==> src/rtl/pc_counter_pkg.sv <==
// Shared definitions for the Hack CPU program counter: default width,
// reset value and the control-priority select encoding used by the
// next-state mux.
package pc_counter_pkg;

  localparam int PC_WIDTH       = 16;
  localparam int PC_RESET_VALUE = 0;

  // Next-state source, in priority order.
  typedef enum logic [1:0] {
    SEL_CLEAR = 2'd0,
    SEL_LOAD  = 2'd1,
    SEL_INC   = 2'd2,
    SEL_HOLD  = 2'd3
  } sel_t;

  // First match wins: clear, then load, then inc, else hold.
  function automatic sel_t pick_sel(input logic clear, input logic load,
                                    input logic inc);
    if (clear)     return SEL_CLEAR;
    else if (load) return SEL_LOAD;
    else if (inc)  return SEL_INC;
    else           return SEL_HOLD;
  endfunction

endpackage

==> src/rtl/pc_counter_if.sv <==
// Control/data bundle between the CPU control path and the program counter.
// master drives the controls and jump target, slave returns the PC and wrap.
interface pc_counter_if #(
  parameter int WIDTH = 16
);

  logic             clear;
  logic             load;
  logic             inc;
  logic [WIDTH-1:0] in;
  logic [WIDTH-1:0] out;
  logic             wrap;

  modport master (
    output clear, load, inc, in,
    input  out, wrap
  );

  modport slave (
    input  clear, load, inc, in,
    output out, wrap
  );

endinterface

==> src/rtl/pc_counter_gates.sv <==
// Two-input primitive gates from the gate layer used by the incrementer.

module and_gate (
  input  logic a,
  input  logic b,
  output logic y
);
  assign y = a & b;
endmodule

module xor_gate (
  input  logic a,
  input  logic b,
  output logic y
);
  assign y = a ^ b;
endmodule

==> src/rtl/pc_counter_inc_chain.sv <==
// inc_chain: WIDTH-bit ripple incrementer built from half adders.
// Carry-in is tied to 1, so out = in + 1 mod 2^WIDTH and carry_out is set
// only when in is all-ones. Kept standalone so the ALU increment path can
// reuse it.
module inc_chain #(
  parameter int WIDTH = 16
) (
  input  logic [WIDTH-1:0] in,
  output logic [WIDTH-1:0] out,
  output logic             carry_out
);

  logic [WIDTH:0] carry;

  assign carry[0] = 1'b1;

  // One half adder per bit: sum from xor_gate, carry from and_gate.
  for (genvar i = 0; i < WIDTH; i++) begin : g_ha
    xor_gate u_sum (
      .a (in[i]),
      .b (carry[i]),
      .y (out[i])
    );
    and_gate u_carry (
      .a (in[i]),
      .b (carry[i]),
      .y (carry[i+1])
    );
  end

  assign carry_out = carry[WIDTH];

endmodule

==> src/rtl/pc_counter.sv <==
// pc_counter: Hack CPU program counter. Each rising edge it clears, loads a
// jump target, increments or holds (in that priority). out and wrap come
// straight from registers, so there is no combinational input-to-output path.
//
// Build option PC_COUNTER_STICKY_WRAP_EN: when defined, wrap latches on the
// first overflow and stays set until clear or rst_n; load leaves it alone.
// When undefined, wrap is a one-cycle pulse following an overflowing inc.
module pc_counter
  import pc_counter_pkg::*;
#(
  parameter int               WIDTH       = PC_WIDTH,
  parameter logic [WIDTH-1:0] RESET_VALUE = WIDTH'(PC_RESET_VALUE)
) (
  input  logic          clk,
  input  logic          rst_n,
  pc_counter_if.slave   bus
);

  logic [WIDTH-1:0] pc;
  logic [WIDTH-1:0] pc_plus_one;
  logic             carry;
  logic             wrap_q;
  sel_t             sel;

  inc_chain #(
    .WIDTH (WIDTH)
  ) u_inc (
    .in        (pc),
    .out       (pc_plus_one),
    .carry_out (carry)
  );

  assign sel = pick_sel(bus.clear, bus.load, bus.inc);

  // State register: PC value plus the overflow flag.
  always_ff @(posedge clk or negedge rst_n) begin
    if (!rst_n) begin
      pc     <= RESET_VALUE;
      wrap_q <= 1'b0;
    end else begin
      unique case (sel)
        SEL_CLEAR: begin
          pc     <= RESET_VALUE;
          wrap_q <= 1'b0;
        end
        SEL_LOAD: begin
          pc     <= bus.in;
`ifdef PC_COUNTER_STICKY_WRAP_EN
          wrap_q <= wrap_q;
`else
          wrap_q <= 1'b0;
`endif
        end
        SEL_INC: begin
          pc     <= pc_plus_one;
`ifdef PC_COUNTER_STICKY_WRAP_EN
          wrap_q <= wrap_q | carry;
`else
          wrap_q <= carry;
`endif
        end
        SEL_HOLD: begin
          pc     <= pc;
`ifdef PC_COUNTER_STICKY_WRAP_EN
          wrap_q <= wrap_q;
`else
          wrap_q <= 1'b0;
`endif
        end
        default: begin
          pc     <= pc;
          wrap_q <= wrap_q;
        end
      endcase
    end
  end

  assign bus.out  = pc;
  assign bus.wrap = wrap_q;

endmodule

==> src/flat_wrapper.sv <==
// flat-port wrapper written by rule: the top's interface ports become plain ports
module pc_counter_flat import pc_counter_pkg::*;
#(
  parameter int               WIDTH       = PC_WIDTH,
  parameter logic [WIDTH-1:0] RESET_VALUE = WIDTH'(PC_RESET_VALUE)
)
  (clk, rst_n, bus_clear, bus_load, bus_inc, bus_in, bus_out, bus_wrap);
  pc_counter_if #(.WIDTH(WIDTH)) bus_i ();
  input  logic clk;
  input  logic rst_n;
  input wire logic [$bits(bus_i.clear)-1:0] bus_clear;
  input wire logic [$bits(bus_i.load)-1:0] bus_load;
  input wire logic [$bits(bus_i.inc)-1:0] bus_inc;
  input wire logic [$bits(bus_i.in)-1:0] bus_in;
  output wire logic [$bits(bus_i.out)-1:0] bus_out;
  output wire logic [$bits(bus_i.wrap)-1:0] bus_wrap;
  assign bus_i.clear = bus_clear;
  assign bus_i.load = bus_load;
  assign bus_i.inc = bus_inc;
  assign bus_i.in = bus_in;
  assign bus_out = bus_i.out;
  assign bus_wrap = bus_i.wrap;
  pc_counter #(.WIDTH(WIDTH), .RESET_VALUE(RESET_VALUE)) u_core (.clk(clk), .rst_n(rst_n), .bus(bus_i));
endmodule
==> config.mk <==
export PLATFORM = ihp-sg13g2
export DESIGN_NAME = pc_counter_flat
export DESIGN_NICKNAME = d
export VERILOG_FILES = /design/src/rtl/pc_counter_pkg.sv /design/src/rtl/pc_counter_if.sv /design/src/rtl/pc_counter_gates.sv /design/src/rtl/pc_counter_inc_chain.sv /design/src/rtl/pc_counter.sv /design/src/flat_wrapper.sv
export SDC_FILE = /design/constraint.sdc
export NUM_CORES = 1
export LEC_CHECK = 0
export ABC_AREA = 1
export BUFFER_PORTS_ARGS = -buffer_cell sg13g2_buf_4
export CAP_MARGIN = 15
export CORE_MARGIN = 20
export CORE_UTILIZATION = 45
export CTS_BUF_LIST = sg13g2_buf_16
export DETAILED_ROUTE_END_ITERATION = 8
export GPL_TIMING_DRIVEN = 0
export HOLD_SLACK_MARGIN = 0.02
export PLACE_DENSITY = 0.75
export SETUP_SLACK_MARGIN = 0.1
export SLEW_MARGIN = 20
export SYNTH_ARGS = -nofsm -noshare
export SYNTH_HDL_FRONTEND = slang
export SYNTH_SLANG_ARGS = --single-unit
==> constraint.sdc <==
create_clock -name clk -period 4.1 [get_ports clk]
set_input_delay 0.205 -clock clk [delete_from_list [all_inputs] [get_ports clk]]
set_output_delay 0.205 -clock clk [all_outputs]
set_load 0.01 [all_outputs]
# [After elaboration in Yosys (flattened, before gate mapping)]
# Cells that the tools add are included.
[classes] muxes=5 n_bitwise=31 n_eq_ne=3 reduce_logical=2
[ops] operator="16-bit case mux with 3 select lines" n=1
[ops] operator="1-bit AND" n=15
[ops] operator="1-bit XOR" n=15
[ops] operator="2-bit equality test, second input constant" n=2
[ops] operator="2-bit two-way mux" n=2
[ops] operator="3-bit OR reduction" n=1
[ops] operator="2-bit by 1-bit equality test with 1-bit output, second input constant" n=1
[ops] operator="2-bit logical NOT" n=1
[ops] operator="1-bit case mux with 2 select lines" n=1
[ops] operator="1-bit two-way mux" n=1
[ops] operator="1-bit inverter" n=1
[word_totals] elab_cells=43 input_bits=21 out_inout_bits=17 regBits=17

# [Longest topological paths before layout]
# Gate-level depths: netlist (run 1).
[depth] ltp_word=16 ltp_mapped=10

# [Modules after synthesis]
# From an unflattened synthesis (run 1), not the netlist that was laid out.
[hier_totals] cells_unflattened=174 area_unflattened_um2=2217.2
[modules_own_cells] module="pc_counter" area_each_um2=1687.4 instances=1 seq_area_each_um2=832.8 cells_per_inst=125
[modules_own_cells] module="and_gate" area_each_um2=18.1 instances=16 seq_area_each_um2=0.0 cells_per_inst=2
[modules_own_cells] module="xor_gate" area_each_um2=14.5 instances=16 seq_area_each_um2=0.0 cells_per_inst=1
[modules_own_cells] module="inc_chain" area_each_um2=7.3 instances=1 seq_area_each_um2=0.0 cells_per_inst=1

# [Worst setup path before layout (run 1)]
# Ideal clock, no wire load.
[synth_path] path_type="register to register" startpoint="register u_core.pc[1] (netlist: u_core.bus.out[1])" endpoint="register u_core.pc[14] (netlist: u_core.bus.out[14])" path_slack_ns=2.744 n_path_buf=0 required_ns=3.972 path_stages_with_launch=11 t_arrival_ns=1.228 synth_period_minus_slack_ns=1.356 path_cell_list="dfrbpq_1 nand2_2 nor3_2 nand4_1 nor3_2 nand4_1 nor3_2 inv_1 nand2_1 nand3_1 a22oi_1"
[synth_between] elab_chain_len=15
[synth_lines] item="from (decl)" line="pc_counter.sv:19" text="logic [WIDTH-1:0] pc;"
[synth_lines] item="from (signal assigned)" line="pc_counter.sv:47" text="pc <= bus.in;"
[synth_lines] item="from (signal assigned)" line="pc_counter.sv:55" text="pc <= pc_plus_one;"
[synth_lines] item="from (signal assigned)" line="pc_counter.sv:63" text="pc <= pc;"
[synth_lines] item="1-bit AND (13 in series)" line="pc_counter_gates.sv:8" text="assign y = a & b;"
[synth_lines] item="1-bit XOR" line="pc_counter_gates.sv:16" text="assign y = a ^ b;"
[synth_lines] item="16-bit case mux with 3 select lines" line="pc_counter.sv:41" text="unique case (sel)"
# No other way between the ends.
# A chain may end at the register's enable or synchronous reset.

# [Worst setup path after layout (run 1)]
[layout_path] startpoint="register u_core.pc[1] (netlist: u_core.bus.out[1])" endpoint="register u_core.pc[15] (netlist: u_core.bus.out[15])"
[layout_between] elab_chain_len=16
[layout_lines] item="1-bit AND (14 in series)" line="pc_counter_gates.sv:8"
[layout_lines] item="1-bit XOR" line="pc_counter_gates.sv:16"
[layout_lines] item="16-bit case mux with 3 select lines" line="pc_counter.sv:41"
# No other way between the ends.

==> results_dict.tcl, run 1 <==
set metrics [dict create \
    power.sequential.fraction_pct 44.6 \
    worst-path-max-fanout 4 \
    die-area_sq_mm 0.0110 \
    finalHoldViolCount 0 \
    max_slew_margin_pct 87.7 \
    instances_no_fill 197 \
    path_depth 9 \
    drv_fanout 0 \
    switching_power_mw 0.0987 \
    ff2ff_setup_slack_ps 2480 \
    crit_type "reg2reg" \
    hold_class "in2reg" \
    drt_iter0_markers 67 \
    cellLeakagePower_nw 96.6 \
    syn_inst 145 \
    grt_pass1_wl_mm 7.37 \
    cts_tree "built" \
    postCtsSetupRepairBufs 0 \
    crit_buf_inv 0 \
    switching_share_pct 17.7 \
    grt_max_degree 9 \
    cts_buffer_depth 2 \
    metal2_length_mm 2.24 \
    outcome "finished clean" \
    yosysWarnings 1 \
    ys_seq_area_share_pct 44.2 \
    die_x_microns 105 \
    cp-end-kind "register" \
    regArea_sq_um 833 \
    worst_slew_pin_slew_ps 308 \
    ir_worst_vdd_v 0.00443 \
    fin_skew_ps 1.15 \
    reg2reg_depth 9 \
    metal3_wirelength_mm 2.01 \
    max_clock_freq_ghz 0.617 \
    gr-total-overflow 0 \
    fp-row-count 16 \
    p_per_area_mw_per_mm2 205 \
    taps 0 \
    metal4_length_microns 126 \
    setup_ws_ps 2480 \
    max_stage_delay_ps 260 \
    port_buffers 37 \
    syn_nets 166 \
    yosysTopAreaCell "dfrbpq_1" \
    gp_congestion 0.531 \
    synth_top_area_share_pct 44.2 \
    num-fill-cells 190 \
    hpwl_mm 3.57 \
    cts.repair.resized 0 \
    antenna_left 0 \
    start_util_pct 48.5 \
    slew_violations 0 \
    period_needed_ps 1620 \
    routedWlPerCell_microns 22.2 \
    dr.pass1.iters 4 \
    cpMostUsedCell "nor3_2" \
    cp_top_family "simple AND/OR/NAND/NOR gates" \
    synthesis.area_sq_mm 0.00189 \
    synthTopCellsByArea "dfrbpq_1, a21oi_1, a22oi_1" \
    cp-start-kind "register" \
    syn_avg_cell_area_sq_um 13.0 \
    multi_input_area_sq_um 762 \
    startpoint "u_core.bus.out[1]" \
    ys_types 16 \
    cts_root_buffer "buf_16" \
    endpoint "u_core.bus.out[15]" \
    dpl_worst_slack_ps 2510 \
    die-height_microns 105 \
    clk_pin_slew_ps 20 \
    drive_gt1_share_pct 24.4 \
    holdPathStages 3 \
    comb_power_share_pct 12.2 \
    drt_wl_total_mm 4.37 \
    worstSkewPairLatency_ps 130 \
    numCtsBuffers 5 \
    p_clk_share_pct 43.1 \
    min_period_over_period_pct 39.5 \
    route.detailed.drc 0 \
    h-tree-depth 2 \
    tns_ps 0 \
    rr_endpoint "u_core.bus.out[15]" \
    cp_cell_sequence "nand2_2 -> nor3_2 -> nand4_1 -> nor3_2 -> nand4_1 -> nor3_2 -> nand3_1 -> nand3_1 -> a21oi_1" \
    crit_slowest_cell "nand4_1" \
    diodes 0 \
    cap_violations 0 \
    cts_hold_buf 0 \
    p_int_mw 0.457 \
    grt_pass1_vias 1126 \
    finalSetupViolations 0 \
    ios 38 \
    core_area_sq_mm 0.00389 \
    num_vias 1109 \
    routed_via_density 5.63 \
    ys_ff_latch 17 \
    grt_use_total_pct 6.09 \
    area_growth_pct 44.1 \
    antenna_found_initial 0 \
    dp.cells 189 \
    fin_nets 217 \
    arrival_ps 1630 \
    required_ps 4110 \
    rsz0062_at_grt "false" \
    cts.sink_count 17 \
    timing.rr.start "u_core.bus.out[1]" \
]
==> logic make-up (layout without fill, tap and decap cells) <==
family	count (synthesis)	after routing	share of synthesized area [%]
buffers and inverters	46	98	15.4
AND/OR/NAND/NOR	45	45	21.0
AO/OA/AOI/OAI	37	37	19.4
flip-flops	17	17	44.2
==> sequential cells by signal, indices dropped and copies added, names as in the netlist <==
name and flops:
u_core.bus.out 16, u_core.bus.wrap 1
==> cell type report <==
type | instances | area share, %
Clock inverter | 3 | 0.601
Clock buffer | 5 | 8.35
Sequential cell | 17 | 30.7
Inverter | 25 | 5.01
Timing Repair Buffer | 44 | 21.6
Buffer | 21 | 5.68
Multi-Input combinational cell | 82 | 28.1
==> cells in the mapped netlist <==
library cell	instances
nor3_2	3
nand2_2	2
buf_2	1
a22oi_1	14
nand4_1	2
buf_1	20
nor2_1	6
inv_1	25
dfrbpq_1	17
a221oi_1	1
a21oi_1	21
nor2b_1	1
nand2_1	17
o21ai_1	1
nand3_1	12
nor3_1	2
==> layer usage <==
metal | track usage [%] | share of wire (%) | vias to the layer above
Metal1 | - | - | 586
Metal2 | 15.7 | 51 | 498
Metal3 | 9.50 | 46 | 25
Metal4 | 0 | 2.9 | 0
Metal5 | 0 | 0 | -
==> through the flow <==
stage | power, mW | hold WS (ps) | util, % | instance area (sq um)
3_3_place_gp | 0.315 | 311 | 62.3 | 2420
3_5_place_dp | 0.318 | 319 | 63.6 | 2470
5_1_grt | 0.574 | 253 | 69.8 | 2720
4_1_cts | 0.560 | 240 | 69.8 | 2720
6_report | 0.556 | 248 | 69.8 | 2720
2_1_floorplan | 0.279 | 294 | - | 1890
==> cell usage in the layout (no fill, tap or decap) <==
master / n
buf_4: 37
inv_1: 28
buf_1: 27
a21oi_1: 21
nand2_1: 17
dfrbpq_1: 17
a22oi_1: 14
nand3_1: 12
nor2_1: 6
buf_16: 5
nor3_2: 3
nand2_2: 2
nand4_1: 2
nor3_1: 2
nor2b_1: 1
buf_2: 1
a221oi_1: 1
o21ai_1: 1
==> worst min-delay path by stage <==
stage,start,end,slack (ps)
floorplan,u_core.bus.out[15],u_core.bus.wrap,290
global placement,u_core.bus.out[1],u_core.bus.out[1],310
detailed placement,u_core.bus.out[1],u_core.bus.out[1],320
CTS,bus_in[0],u_core.bus.out[0],240
global route,rst_n,u_core.bus.wrap,250
finish,bus_in[0],u_core.bus.out[0],250
==> power by group through the flow <==
| stage | logic, mW | registers (mW) | clock network [mW] |
|---|---|---|---|
| final | 0.0680 | 0.248 | 0.240 |
| after global routing | 0.0755 | 0.250 | 0.249 |
| after CTS | 0.0688 | 0.248 | 0.242 |
| after detailed placement | 0.0684 | 0.250 | 0 |
| after global placement | 0.0656 | 0.249 | 0 |
| after floorplan | 0.0310 | 0.248 | 0 |
==> worst min-delay path, stage by stage <==
cell     delay [ps]
buf_4            60
nand2_1          30
a22oi_1          50
Power figures use the tool's default switching activity.
==> run 2: changes to the inputs <==
Clock period 4.1 ns to 1.7 ns, I/O delays scaled along.
==> run 2 against run 1 <==
  * Fmax is 6.1% higher
  * Sequential share of layout area decreased by 0.60 points
  * Register-to-register slack lost 2300 ps
  * Flip-flop and latch count unchanged
  * Utilization grew 1.4 points
  * Non-clock buffer count increased by 7
  * Global-route usage up 0.058 points
  * Clock power increased by 140%
  * Largest cell class unchanged
  * Cell area up 2.0%
  * Hold slack worse by 120 ps
  * Routed wire length increased by 3.9%
==> results_dict.tcl, run 2 (synthesis results as in run 1) <==
set metrics [dict create \
    h-tree-depth 2 \
    cts.repair.resized 0 \
    drt_wl_total_mm 4.54 \
    antenna_left 0 \
    grt_max_degree 9 \
    setup_ws_ps 172 \
    period_needed_ps 1530 \
    worst_slew_pin_slew_ps 313 \
    fin_util_pct 71.2 \
    ios 38 \
    layout_common_cells "buf_4, buf_1, inv_1" \
    drt_iter0_markers 91 \
    cts_hold_buf 0 \
    taps 0 \
    min_period_over_period_pct 89.9 \
    route.detailed.drc 0 \
    arrival_ps 1540 \
    cts_root_buffer "buf_16" \
    tns_ps 0 \
    worstSkewPairLatency_ps 130 \
    routedWlPerCell_microns 22.3 \
    diodes 0 \
    max_slew_margin_pct 87.5 \
    dpl-instance-area_sq_mm 0.00247 \
    antenna_found_initial 0 \
    num_vias 1135 \
    cts_tree "built" \
    drive_gt1_share_pct 24.5 \
    fin_nets 224 \
    area_growth_pct 47.0 \
    p_per_area_mw_per_mm2 484 \
    worst-path-max-fanout 4 \
    cp-start-kind "register" \
    grt_pass1_wl_mm 7.42 \
    required_ps 1710 \
    gr-total-overflow 0 \
    cap_violations 0 \
    ff2ff_setup_slack_ps 170 \
    fp-row-count 16 \
    instances_no_fill 204 \
    dr.pass1.iters 4 \
    gp_congestion 0.531 \
    fin_skew_ps 1.11 \
    finalHoldViolCount 0 \
    largest_reg_flops 16 \
    die-height_microns 105 \
    core_area_sq_mm 0.00389 \
    crit_type "reg2reg" \
    start_util_pct 48.5 \
    cp-end-kind "register" \
    cellLeakagePower_nw 93.5 \
    dpl_worst_slack_ps 113 \
    numCtsBuffers 5 \
    outcome "finished clean" \
    dp.cells 189 \
    ir_worst_vdd_v 0.0105 \
    cts_buffer_depth 2 \
    routed_via_density 5.56 \
    port_buffers 37 \
    finalSetupViolations 0 \
    final_common_cell "buf_4" \
    clk_pin_slew_ps 20 \
    hpwl_mm 3.57 \
    drv_fanout 0 \
    slew_violations 0 \
    die-area_sq_mm 0.0110 \
    hold_class "in2reg" \
    grt_use_total_pct 6.15 \
    rsz0062_at_grt "false" \
    cts.sink_count 17 \
    max_clock_freq_ghz 0.655 \
    grt_pass1_vias 1132 \
    die_x_microns 105 \
    final_area_sq_mm 0.00277 \
]
[run 2: what timing repair did]
item / 4_1_cts / 5_1_grt
pin swaps: 1 / 5
setup endpoints to repair: 2 / 5
endpoints found under the hold margin: 0 / 0
setup buffers: 2 / 5
[run 2: layout make-up]
cell class / count / area (sq um)
inverter: 25 / 136
fill: 188 / 1120
buffer: 21 / 154
clock inverter: 3 / 16.3
timing repair buffer: 51 / 642
sequential: 17 / 833
clock buffer: 5 / 227
multi-input combinational: 82 / 762
[run 2: path summary, 6_finish.rpt]
check	from	endpoint	cells past startpoint
min in group asynchronous	rst_n	u_core.bus.wrap	1
worst min-delay path	bus_in[0]	u_core.bus.out[0]	3
max in group asynchronous	rst_n	u_core.bus.out[4]	3
worst max register to register	u_core.bus.out[2]	u_core.bus.out[15]	11
worst max-delay path	u_core.bus.out[2]	u_core.bus.out[15]	11
worst min register to register	u_core.bus.out[1]	u_core.bus.out[1]	2
[run 2: through the flow]
step	power (mW)	hold WS [ps]
after floorplan	0.673	182
after global placement	0.760	264
after detailed placement	0.767	263
after CTS	1.35	120
after global routing	1.39	133
final	1.34	128
[run 2: report_power, final]
part / internal, mW / switching (mW)
clock: 0.433 / 0.145
combinational: 0.0877 / 0.0776
sequential: 0.583 / 0.0157
total: 1.10 / 0.239
[run 2: metal layers]
metal | vias up | global-route usage [%] | routed length (microns)
Metal4 | 0 | 0 | 55
Metal2 | 517 | 16.0 | 2450
Metal3 | 17 | 9.54 | 2030
Metal1 | 601 | - | -
Metal5 | - | 0 | 0
[run 2: worst max-delay path: stages (launching register included)]
cell and delay, ps:
dfrbpq_1 170, inv_1 70, nor3_2 110, nand4_1 110, buf_2 120, nor3_2 140, nand4_1 130, buf_2 130
nor3_2 140, nand3_1 140, nand3_1 70, a21oi_1 60
